## src/rtl/mem_wb_stage.sv

```systemverilog
// Memory/writeback stage: captures the execute result, runs loads/stores over a
// valid/ready data port and produces writeback plus two forwarding values.
// Optional stall-cycle counter enabled by defining MEM_WB_PERF_EN.
module mem_wb_stage #(
    parameter int          XLEN           = 32,
    parameter logic [31:0] RESET_PC_PLUS4 = 32'h0
) (
    input  logic            clk,
    input  logic            rst,
    input  logic            ex_valid,
    input  logic [31:0]     ex_inst,
    input  logic [XLEN-1:0] ex_pc,
    input  logic [XLEN-1:0] ex_alu,
    input  logic [XLEN-1:0] ex_store_data,
    output logic            stall,
    output logic            mem_req_valid,
    input  logic            mem_req_ready,
    output logic [XLEN-1:0] mem_addr,
    output logic [XLEN-1:0] mem_wdata,
    output logic [3:0]      mem_we,
    input  logic            mem_rsp_valid,
    input  logic [XLEN-1:0] mem_rsp_data,
    output logic            wb_valid,
    output logic            wb_we,
    output logic [4:0]      wb_rd,
    output logic [XLEN-1:0] wb_data,
    output logic [XLEN-1:0] fwd_data,
    output logic [XLEN-1:0] fwd_data_ff1,
    output logic            misaligned
`ifdef MEM_WB_PERF_EN
    ,
    output logic [31:0]     perf_stall_cycles
`endif
);

    localparam logic [6:0] OP_LOAD  = 7'b0000011;
    localparam logic [6:0] OP_STORE = 7'b0100011;
    localparam logic [6:0] OP_JAL   = 7'b1101111;
    localparam logic [6:0] OP_JALR  = 7'b1100111;

    typedef enum logic [1:0] {IDLE, REQ, WAIT} state_t;
    state_t state;

    // M register: only the fields the memory phase still needs after capture.
    logic            m_is_store;
    logic [4:0]      m_rd;
    logic [2:0]      m_funct3;
    logic [XLEN-1:0] m_alu;
    logic [XLEN-1:0] m_store_data;

    logic [6:0]      ex_opcode;
    logic [4:0]      ex_rd;
    logic [2:0]      ex_funct3;
    logic            ex_is_load, ex_is_store, ex_is_mem, ex_misaligned;
    logic [XLEN-1:0] ex_result;
    logic            unused_inst_bits;

    assign ex_opcode   = ex_inst[6:0];
    assign ex_rd       = ex_inst[11:7];
    assign ex_funct3   = ex_inst[14:12];
    assign ex_is_load  = (ex_opcode == OP_LOAD);
    assign ex_is_store = (ex_opcode == OP_STORE);
    assign ex_is_mem   = ex_is_load | ex_is_store;
    assign ex_result   = (ex_opcode == OP_JAL || ex_opcode == OP_JALR) ? ex_pc + 32'd4 : ex_alu;
    assign unused_inst_bits = ^ex_inst[31:15];

    // funct3[1:0]: 00 byte, 01 half, anything else is a word access.
    always_comb begin
        unique case (ex_funct3[1:0])
            2'b00:   ex_misaligned = 1'b0;
            2'b01:   ex_misaligned = ex_alu[0];
            default: ex_misaligned = (ex_alu[1:0] != 2'b00);
        endcase
    end

    // Request side is driven straight from M so it holds stable until accepted.
    logic [1:0] m_off;
    assign m_off         = m_alu[1:0];
    assign stall         = (state != IDLE);
    assign mem_req_valid = (state == REQ);
    assign mem_addr      = {m_alu[31:2], 2'b00};

    always_comb begin
        // NOTE: every combinational output gets a default first so no latch is inferred.
        mem_wdata = m_store_data;
        mem_we    = 4'b0000;
        unique case (m_funct3[1:0])
            2'b00:   mem_wdata = {4{m_store_data[7:0]}};
            2'b01:   mem_wdata = {2{m_store_data[15:0]}};
            default: mem_wdata = m_store_data;
        endcase
        if (state == REQ && m_is_store) begin
            unique case (m_funct3[1:0])
                2'b00:   mem_we = 4'b0001 << m_off;
                2'b01:   mem_we = 4'b0011 << m_off;
                default: mem_we = 4'b1111;
            endcase
        end
    end

    logic [XLEN-1:0] rsp_shifted, load_data;
    assign rsp_shifted = mem_rsp_data >> {m_off, 3'b000};

    always_comb begin
        unique case (m_funct3)
            3'b000:  load_data = {{24{rsp_shifted[7]}}, rsp_shifted[7:0]};
            3'b001:  load_data = {{16{rsp_shifted[15]}}, rsp_shifted[15:0]};
            3'b100:  load_data = {24'h0, rsp_shifted[7:0]};
            3'b101:  load_data = {16'h0, rsp_shifted[15:0]};
            default: load_data = mem_rsp_data;
        endcase
    end

    // Retire selection for this cycle, shared by all three retire paths.
    logic            ret_valid, ret_we;
    logic [4:0]      ret_rd;
    logic [XLEN-1:0] ret_data;

    always_comb begin
        ret_valid = 1'b0;
        ret_we    = 1'b0;
        ret_rd    = ex_rd;
        ret_data  = ex_result;
        unique case (state)
            IDLE: if (ex_valid && (!ex_is_mem || ex_misaligned)) begin
                ret_valid = 1'b1;
                ret_we    = !ex_is_mem && (ex_rd != 5'd0);
            end
            REQ: if (mem_req_ready && m_is_store) begin
                ret_valid = 1'b1;
                ret_rd    = m_rd;
            end
            WAIT: if (mem_rsp_valid) begin
                ret_valid = 1'b1;
                ret_we    = (m_rd != 5'd0);
                ret_rd    = m_rd;
                ret_data  = load_data;
            end
            default: ;
        endcase
    end

    always_ff @(posedge clk) begin
        if (!rst) begin
            // NOTE: the M register is reset too, so an aborted access leaves no stale state behind.
            state        <= IDLE;
            m_is_store   <= 1'b0;
            m_rd         <= 5'd0;
            m_funct3     <= 3'd0;
            m_alu        <= '0;
            m_store_data <= '0;
            wb_valid     <= 1'b0;
            wb_we        <= 1'b0;
            wb_rd        <= 5'd0;
            wb_data      <= RESET_PC_PLUS4;
            fwd_data_ff1 <= RESET_PC_PLUS4;
            misaligned   <= 1'b0;
        end else begin
            // NOTE: sequential state uses non-blocking assignments so all registers update together.
            wb_valid   <= ret_valid;
            wb_we      <= ret_valid & ret_we;
            misaligned <= 1'b0;
            if (ret_valid) wb_rd <= ret_rd;
            if (ret_valid && ret_we) begin
                fwd_data_ff1 <= wb_data;
                wb_data      <= ret_data;
            end
            unique case (state)
                IDLE: begin
                    m_is_store   <= ex_is_store;
                    m_rd         <= ex_rd;
                    m_funct3     <= ex_funct3;
                    m_alu        <= ex_alu;
                    m_store_data <= ex_store_data;
                    if (ex_valid && ex_is_mem) begin
                        if (ex_misaligned) misaligned <= 1'b1;
                        else               state      <= REQ;
                    end
                end
                REQ:     if (mem_req_ready) state <= m_is_store ? IDLE : WAIT;
                WAIT:    if (mem_rsp_valid) state <= IDLE;
                default: state <= IDLE;
            endcase
        end
    end

    assign fwd_data = wb_data;

`ifdef MEM_WB_PERF_EN
    always_ff @(posedge clk) begin
        if (!rst)       perf_stall_cycles <= 32'd0;
        else if (stall) perf_stall_cycles <= perf_stall_cycles + 32'd1;
    end
`endif

endmodule

```

## config.mk

```make
export PLATFORM = ihp-sg13g2
export DESIGN_NAME = mem_wb_stage
export DESIGN_NICKNAME = d
export VERILOG_FILES = /design/src/rtl/mem_wb_stage.sv
export SDC_FILE = /design/constraint.sdc
export NUM_CORES = 1
export LEC_CHECK = 0
export ABC_AREA = 1
export BUFFER_PORTS_ARGS = -buffer_cell sg13g2_buf_4
export CORE_MARGIN = 24
export CORE_UTILIZATION = 55
export CTS_CLUSTER_DIAMETER = 60
export DETAILED_ROUTE_END_ITERATION = 8
export GPL_ROUTABILITY_DRIVEN = 1
export PLACE_DENSITY = 0.89
export SKIP_LAST_GASP = 1
export SLEW_MARGIN = 10
export SYNTH_ARGS = -nofsm -noshare
export SYNTH_HDL_FRONTEND = slang
export SYNTH_SLANG_ARGS = --single-unit
```

## constraint.sdc

```tcl
create_clock -name clk -period 3.6 [get_ports clk]
set_clock_uncertainty 0.1 [all_clocks]
set_input_delay 0.18 -clock clk [delete_from_list [all_inputs] [get_ports clk]]
set_output_delay 0.18 -clock clk [all_outputs]
set_load 0.01 [all_outputs]
```

==> results of run 1 <==
-- what timing repair did --
item | CTS | global route
setup buffers | 0 | 0
hold endpoints to repair | 86 | 0
hold buffers | 83 | 0
-- layer usage --
metal	routed length (µm)	track usage [%]
Metal2	29040	45.34
Metal4	8251	4.247
Metal3	21430	21.53
Metal5	253	0
-- kinds of logic after synthesis --
family | after synthesis | synth area share [%]
buffers and inverters | 289 | 12.63
other | 2 | 0.09771
DFF | 147 | 48.48
AOI/OAI and AO/OA | 371 | 23.13
xor gates and xnor gates | 7 | 0.6840
muxes | 8 | 0.9771
and+or+nand+nor | 252 | 14.01
-- where the power goes --
group | total [µW] | internal [µW] | switching, µW
clock | 1990 | 1330 | 656
combinational | 579 | 287 | 291
sequential | 2350 | 2300 | 49.6
total | 4920 | 3920 | 997
-- path summary, 6_finish.rpt --
check                                     start                to  slack (ns)  cells after the start
worst min register to register  fwd_data_ff1[6]   fwd_data_ff1[6]        0.19                      2
worst max register to register         state[1]  fwd_data_ff1[22]        1.21                     12
worst max-delay path                   ex_pc[3]      fwd_data[31]        0.61                     18
worst min-delay path                  ex_pc[30]      fwd_data[30]        0.03                      5
-- sequential cells by signal (all words and copies together) (netlist names) --
register,flops
fwd_data,32
fwd_data_ff1,32
m_alu,32
m_funct3,3
m_is_store,1
m_rd,5
m_store_data,32
misaligned,1
state,2
wb_rd,5
wb_valid,1
wb_we,1
-- critical path, cell delays in order --
cell and delay [ns]:
buf_4 0.07, nand2_2 0.08, nor3_2 0.12, nand4_1 0.31, nor3_2 0.19, nand4_1 0.29
nor3_2 0.18, nand4_1 0.28, nor3_2 0.23, nand4_1 0.28, nor3_2 0.18, nand3_1 0.21
nor3_2 0.19, nand2_2 0.09, nand2_1 0.04, nand3_1 0.08, nand2_1 0.07, a21oi_2 0.06
-- cell type report --
type / count / area, µm² / area share (%)
clock buffer: 49 / 1504 / 6.519
clock inverter: 13 / 70.76 / 0.3067
timing repair buffer: 488 / 6610 / 28.65
inverter: 154 / 840.1 / 3.641
multi-input combinational: 638 / 5764 / 24.98
sequential: 147 / 7201 / 31.21
tie: 149 / 1081 / 4.687
-- cells in the mapped netlist, types with 6 or more instances --
master | n | area, µm²
o21ai_1 | 208 | 1887
inv_1 | 153 | 832.8
dfrbpq_1 | 147 | 7201
a21oi_1 | 140 | 1270
buf_1 | 131 | 950.7
nand2_1 | 121 | 878.2
nand3_1 | 50 | 453.6
nor2_1 | 39 | 283.0
a22oi_1 | 14 | 151.9
mux2_1 | 8 | 145.2
nand2b_1 | 8 | 72.58
nor2b_1 | 7 | 63.50
a221oi_1 | 6 | 87.09
nor3_2 | 6 | 97.98
xnor2_1 | 6 | 87.09
-- stage by stage --
stage / total power, µW / worst slack (ns) / hold WS, ns
finish: 4918 / 0.6123 / 0.02804
global placement: 2825 / 0.6282 / 0.1804
floorplan: 2550 / 1.077 / 0.1786
global route: 5018 / 0.3950 / 0.02319
detailed placement: 2840 / 0.4115 / 0.1858
CTS: 4839 / 0.7925 / 0.001697
==> impl_results.md, run 1 <==
* Failing checks: fanout limit
* Normalized max-slew margin at 83.11%
* CTS tree: built
* Die height at 212.4 µm
* Boundary pin count at 339
* Antenna cell count at 0
* Commonest register cell after synthesis: dfrbpq_1
* Worst path required time at 3.74 ns
* Global-route wire length before repair at 83530 µm
* Clock slew at the register clock pins of the worst setup and hold paths at 0.03 ns
* Most common library cell in the layout ignoring fill and taps: buf_4
* Final #Nets at 1792
* Total standard cell area after synthesis at 14860 µm²
* Setup TNS Final at 0 ns
* Core Box Area at 26060 µm²
* GR Overflow Total at 0
* Later-pin clock latency in the skew report at 0.38 ns
* Num Clock Sinks at 147
* Crit Path Category: in -> reg
* Share of cells above drive strength 1 at 23.26%
* Number of vias per cell after detailed routing at 6.472
* Total die area at 45090 µm²
* Cell area after placement at 20140 µm²
* Portion of the post-synthesis area used by sequential elements at 48.48%
* Worst IR drop on VDD at 6.097 mV
* Post-Route Utilization at 88.53%
* Count of TritonRoute iterations in the first routing pass at 5
* Number of gates resized after CTS at 0
* Tightest Pin Transition at 0.4236 ns
* Commonest cells after routing, fill and taps aside: buf_4, o21ai_1, inv_1, dfrbpq_1, tiehi
* Type of the tightest min-delay check: in -> reg
* Via count of the first global-routing pass at 9825
* Number of DRC markers in iteration 0 at 1148
* Maximum clock frequency at 0.3347 GHz
* Fill cells at 744
* GRT Overall Usage at 16.99%
* #FFs+latches synth at 147
* H-Tree Depth at 5
* Setup repair after global routing missed its margin: false
* Element type at the critical path end: flop
* Final Hold Fails at 0
* Minimum clock period at 2.988 ns
* Final routed wirelength across all metal layers at 58970 µm
* Run status: finished with violations
* Leakage dissipation at 0.4493 µW
* Gate Count Post-Synth at 1076
* Non-filler cells, final at 1638
* Cell Pwr Density at 213.2 nW/µm²
* Clock root buffer: buf_8
* Final clock period utilization by the worst path at 82.99%
* Longest Clk Path Bufs at 3
* Clock buffers created by TritonCTS at 49
* CP Max Fanout at 5
* Maximum number of pins on one net before global-route repair at 17
* Total number of yosys warnings at 1
* Slew Viols, Final at 0
* Total non-filler cell area in the finished layout at 23070 µm²
* Per-cell routed wire length at 36.00 µm
* Initial core utilization at 57.00%
* WP data arrival at 3.13 ns
* Placement row count at 42
* I/O Buffers at 319
* Initial antenna violation count at 0
* Netlist cell types at 33
* Kind of start point of the critical path: input pin
* Final HPWL from detailed placement at 39360 µm
* Final setup fails at 0
* Area grow syn2layout at 55.30%
* Average cell area after synthesis at 13.81 µm²
* Count of unresolved DRC violations after routing at 0
* Count of placed standard cells including taps at 1493
* Max-fanout violation count at 1
* Via Count at 10600
* Antenna-violating nets left at 0
* Number of tap cells inserted at 0
* Horizontal extent of the die at 212.4 µm
* Routability congestion estimate from global placement at 0.6213
* Max-cap violations at 0
No activity file was read; power rests on OpenSTA's default activity.
==> run 2: changes to the inputs <==
--- a/config.mk
+++ b/config.mk
@@ -8,11 +8,11 @@
 export ABC_AREA = 1
 export BUFFER_PORTS_ARGS = -buffer_cell sg13g2_buf_4
 export CORE_MARGIN = 24
-export CORE_UTILIZATION = 55
+export CORE_UTILIZATION = 46
 export CTS_CLUSTER_DIAMETER = 60
 export DETAILED_ROUTE_END_ITERATION = 8
 export GPL_ROUTABILITY_DRIVEN = 1
-export PLACE_DENSITY = 0.89
+export PLACE_DENSITY = 0.79
 export SKIP_LAST_GASP = 1
 export SLEW_MARGIN = 10
 export SYNTH_ARGS = -nofsm -noshare
==> constraint.sdc (replaced) <==
create_clock -name clk -period 2.6 [get_ports clk]
set_clock_uncertainty 0.1 [all_clocks]
set_input_delay 0.13 -clock clk [delete_from_list [all_inputs] [get_ports clk]]
set_output_delay 0.13 -clock clk [all_outputs]
set_load 0.01 [all_outputs]
==> impl_results.md, run 2 (synthesis gave the netlist of run 1 again) <==
* Area grow syn2layout at 60.09%
* Number of DRC markers in iteration 0 at 697
* Global-route wire length before repair at 75430 µm
* Run status: finished with violations
* CTS tree: built
* Setup TNS Final at 0 ns
* Antenna cell count at 0
* Fill cells at 1274
* H-Tree Depth at 5
* R2R Path Start: state[1]
* Max-fanout violation count at 1
* Setup repair after global routing missed its margin: true
* Final #Nets at 1842
* Final HPWL from detailed placement at 39080 µm
* Final clock period utilization by the worst path at 98.34%
* Kind of start point of the critical path: input pin
* Maximum number of pins on one net before global-route repair at 17
* Crit Path Category: in -> reg
* Tightest Pin Transition at 0.4354 ns
* Via Count at 9808
* GRT Overall Usage at 13.18%
* Longest Clk Path Bufs at 3
* Clock root buffer: buf_8
* Slew Viols, Final at 0
* I/O Buffers at 319
* Worst IR drop on VDD at 3.773 mV
* Hold path cells at 5
* Later-pin clock latency in the skew report at 0.37 ns
* Maximum clock frequency at 0.3911 GHz
* Number of vias per cell after detailed routing at 5.810
* Post-Route Utilization at 76.19%
* Type of the tightest min-delay check: in -> reg
* Failing checks: fanout limit
* Placement row count at 46
* Die height at 227.7 µm
* Count of unresolved DRC violations after routing at 0
* Initial antenna violation count at 0
* Commonest cells after routing, fill and taps aside: buf_4, o21ai_1, inv_1, dfrbpq_1, tiehi
* Final routed wirelength across all metal layers at 52330 µm
* GR Overflow Total at 0
* Count of TritonRoute iterations in the first routing pass at 5
* Post-layout total power at 6737 µW
* Share of cells above drive strength 1 at 22.87%
* Clock slew at the register clock pins of the worst setup and hold paths at 0.03 ns
* Cell Pwr Density at 283.3 nW/µm²
* Worst min-delay path startpoint: ex_pc[13]
* Clock buffers created by TritonCTS at 49
* Leakage dissipation at 0.7082 µW
* Max-cap violations at 0
* Worst reg2reg endpoint: fwd_data[18]
* Total die area at 51850 µm²
* WP data arrival at 2.71 ns
* Register-to-Register Path Depth at 12
* Routability congestion estimate from global placement at 0.6200
* Num Clock Sinks at 147
* Per-cell routed wire length at 31.00 µm
* CP Max Fanout at 4
* Final Hold Fails at 0
* Core Box Area at 31210 µm²
* Boundary pin count at 339
* Reg-to-reg slack, setup at 0.18 ns
* Worst path required time at 2.75 ns
* Initial core utilization at 47.59%
* Normalized max-slew margin at 82.64%
* Most common library cell in the layout ignoring fill and taps: buf_4
* Number of tap cells inserted at 0
* Final setup fails at 0
* Element type at the critical path end: flop
* Via count of the first global-routing pass at 9470
* Antenna-violating nets left at 0
* End of the worst hold path: fwd_data[13]
* Minimum clock period at 2.557 ns
* Horizontal extent of the die at 227.7 µm
[run 2: cell types whose count changed in the layout (fill, tap and decap cells not counted), sizes merged]
cell	previous run	this run
dlygate4sd3	83	119
buf	454	468
[run 2: how the worst max path moves through the flow]
stage,from,to,slack [ns],cells after the start
floorplan,ex_pc[4],fwd_data[31],0.13,17
global placement,ex_pc[3],fwd_data[31],0.11,19
detailed placement,ex_pc[3],fwd_data[31],-0.02,19
CTS,ex_pc[3],fwd_data[30],0.06,19
global route,ex_pc[3],fwd_data[30],-0.11,21
finish,ex_pc[3],fwd_data[30],0.04,20
[run 2: report_power, final]
group | switching (µW) | internal, µW
clock network | 841 | 1840
registers | 61.1 | 3190
logic | 385 | 421
total | 1290 | 5450
[run 2: critical path: stages]
cell	delay, ns
buf_4	0.07
nand2_2	0.08
nor3_2	0.11
nand4_1	0.11
buf_2	0.13
nor3_2	0.12
nand4_1	0.18
nor3_2	0.14
nand4_1	0.19
nor3_2	0.13
nand4_1	0.18
nor3_2	0.13
nand3_1	0.12
buf_4	0.11
nor3_2	0.13
nor2_1	0.06
o21ai_1	0.10
nand2_1	0.06
dlygate4sd3_1	0.39
nand2_1	0.03
[run 2: layout make-up]
type / count / area (µm²) / share of cell area, %
inverters: 154 / 840.1 / 3.532
multi-input cells: 638 / 5768 / 24.25
tie cells: 149 / 1081 / 4.547
repair buffers: 538 / 7317 / 30.77
clock inverters: 13 / 70.76 / 0.2975
flip-flops and latches: 147 / 7201 / 30.28
clock buffers: 49 / 1504 / 6.324
[run 2: through the flow]
stage	instance area, µm²	setup WS (ns)	hold WS (ns)	std cells
finish	23780	0.04327	0.01043	1688
global route	23780	-0.1142	0.007190	1688
CTS	23710	0.05795	0.0005084	1679
detailed placement	20180	-0.02061	0.1867	1497
global placement	20180	0.1149	0.1818	1497
floorplan	15920	0.1273	0.1286	1223
[run 2: layer usage]
layer   routed length (µm)  vias up  track usage, %
Metal5                  45        -               0
Metal1                   -     4680               -
Metal4                4306        6           1.432
Metal2               27040     4596           34.45
Metal3               20940      526           18.71
[run 2: timing repair]
item	CTS	global route
setup endpoints to repair	0	8
resized for setup	0	3
setup buffers	0	10
hold buffers	120	0
endpoints found under the hold margin	107	0
==> run 3: changes to the inputs <==
--- a/config.mk
+++ b/config.mk
@@ -8,11 +8,12 @@
 export ABC_AREA = 1
 export BUFFER_PORTS_ARGS = -buffer_cell sg13g2_buf_4
 export CORE_MARGIN = 24
-export CORE_UTILIZATION = 46
+export CORE_UTILIZATION = 45
 export CTS_CLUSTER_DIAMETER = 60
 export DETAILED_ROUTE_END_ITERATION = 8
 export GPL_ROUTABILITY_DRIVEN = 1
-export PLACE_DENSITY = 0.79
+export GPL_TIMING_DRIVEN = 0
+export PLACE_DENSITY = 0.78
 export SKIP_LAST_GASP = 1
 export SLEW_MARGIN = 10
 export SYNTH_ARGS = -nofsm -noshare
==> impl_results.md, run 3 (synthesis gave the netlist of run 1 again) <==
* Run status: finished with violations
* Failing checks: fanout limit
* Die height at 229.7 µm
* Final routed wirelength across all metal layers at 55030 µm
* Later-pin clock latency in the skew report at 0.38 ns
* Horizontal extent of the die at 229.7 µm
* Initial antenna violation count at 0
* Clock slew at the register clock pins of the worst setup and hold paths at 0.03 ns
* CP Max Fanout at 4
* Cell Pwr Density at 276.2 nW/µm²
* Most common library cell in the layout ignoring fill and taps: buf_4
* Cell area after placement at 20990 µm²
* Gate family responsible for the most delay along the worst path: simple AND/OR/NAND/NOR gates
* Number of DRC markers in iteration 0 at 901
* Amount of wire on Metal3 after detailed routing at 23390 µm
* Internal cell power at 5474 µW
* Post-Route Utilization at 76.21%
* Switching power of the nets at 1310 µW
* Portion of total power attributed to sequential cells at 47.8%
* Num Clock Sinks at 147
* Antenna cell count at 0
* Proportion of power drawn by the clock network at 39.6%
* Kind of start point of the critical path: input pin
* CP max-delay cell: nand4_1
* Global-route wire length before repair at 77640 µm
* Leakage dissipation at 0.7239 µW
* Final Hold Fails at 0
* Final setup fails at 0
* Longest Clk Path Bufs at 3
* Worst IR drop on VDD at 8.421 mV
* GR Overflow Total at 0
* Via count of the first global-routing pass at 9925
* Initial core utilization at 46.09%
* Boundary pin count at 339
* Switching share of power at 19.31%
* Antenna-violating nets left at 0
* Most frequent cell on the critical path: nor3_2
* WP data arrival at 2.64 ns
* Max-fanout violation count at 1
* Type of the tightest min-delay check: in -> reg
* Minimum clock period at 2.484 ns
* Clock buffers created by TritonCTS at 49
* Commonest cells after routing, fill and taps aside: buf_4, o21ai_1, buf_1, inv_1
* CTS tree: built
* Final #Nets at 1949
* Number of tap cells inserted at 0
* Max layer used: Metal5
* Total non-filler cell area in the finished layout at 24570 µm²
* Routed length on Metal4 at 4022 µm
* Number of vias per cell after detailed routing at 5.634
* Normalized max-slew margin at 83.94%
* Total die area at 52760 µm²
* Maximum number of pins on one net before global-route repair at 17
* Per-cell routed wire length at 30.66 µm
* Combinational group share of total power at 12.5%
* Core Box Area at 32230 µm²
* Hold WS at 0.02259 ns
* Final clock period utilization by the worst path at 95.52%
* Maximum clock frequency at 0.4027 GHz
* Area grow syn2layout at 65.36%
* Crit path largest cell delay at 0.24 ns
* Crit Path Category: in -> reg
* H-Tree Depth at 5
* Count of TritonRoute iterations in the first routing pass at 5
* Max-cap violations at 0
* Via Count at 10110
* Count of buffer and inverter cells on the critical path at 4
* Clock root buffer: buf_8
* Reg-to-reg slack, setup at 0.15 ns
* Routability congestion estimate from global placement at 0.5888
* Count of unresolved DRC violations after routing at 0
* Share of cells above drive strength 1 at 21.62%
* Slew Viols, Final at 0
* Worst path required time at 2.76 ns
* I/O Buffers at 318
* Element type at the critical path end: flop
* GRT Overall Usage at 13.40%
* Cells traversed along the worst timing path: buf_4 -> inv_1 -> nor3_2 -> nand4_1 -> buf_4 -> nor3_2 -> nand4_1 -> nor3_2 -> nand4_1 -> buf_2 -> nor3_2 -> nand4_1 -> nor3_2 -> nand3_1 -> nor3_2 -> nand3_1 -> nand3_1 -> nand2_1 -> a21oi_2
* Tightest Pin Transition at 0.4027 ns
* Wire length on Metal2 at 27550 µm
* Placement row count at 47
* Final HPWL from detailed placement at 42020 µm
## run 3: changes by cell type in the layout (fill, tap and decap cells not counted)
cell           delta
buf_8             +3
nor2_1            -1
nor2_2            +1
buf_1           +110
dlygate4sd3_1     -4
buf_2             -1
buf_4             -1
## run 3: tightest hold or removal path, cell delays in order
cell	delay, ns
buf_4	0.06
inv_1	0.04
o21ai_1	0.07
a21oi_1	0.10
a21oi_2	0.07
## run 3: path summary, 6_finish.rpt
check	depth (start not counted)	start	end
setup / recovery	19	ex_pc[4]	fwd_data[31]
setup reg to reg	13	m_alu[0]	fwd_data[20]
hold / removal	5	mem_rsp_data[31]	fwd_data[31]
hold reg to reg	2	fwd_data_ff1[17]	fwd_data_ff1[17]
## run 3: per-stage QoR
step / instances / setup WS [ns] / power [µW] / TNS, ns
2_1_floorplan: 1223 / 0.1273 / 3530 / 0
3_3_place_gp: 1541 / -0.3768 / 3942 / -1.312
3_5_place_dp: 1603 / -0.4647 / 3971 / -1.832
4_1_cts: 1776 / 0.02435 / 6739 / 0
5_1_grt: 1795 / -0.08227 / 6971 / -0.1662
6_report: 1795 / 0.1165 / 6785 / 0
## run 3: layout make-up
cell class	instances	area, µm²
tie	149	1081
buffer	135	1036
inverter	154	840.1
sequential	147	7201
multi-input combinational	638	5772
clock inverter	13	70.76
fill	1349	7668
timing repair buffer	510	7062
clock buffer	49	1504
## run 3: metal layers
metal,vias to the layer above,track usage (%)
Metal1,4892,-
Metal2,4710,33.54
Metal3,505,20.35
Metal4,6,1.265
Metal5,-,0
## run 3: timing repair
item,in CTS,in global routing
hold endpoints to repair,101,5
pin swaps,1,9
hold buffers,110,5
setup buffers,1,14
endpoints found under the setup margin,2,7
resized for setup,0,2
## run 3: power groups by stage
stage	registers, µW	clock network, µW	logic (µW)
after CTS	3240	2680	820
final	3240	2690	851
after global routing	3250	2810	911
after global placement	3260	0	679
after detailed placement	3270	0	706
after floorplan	3260	0	273
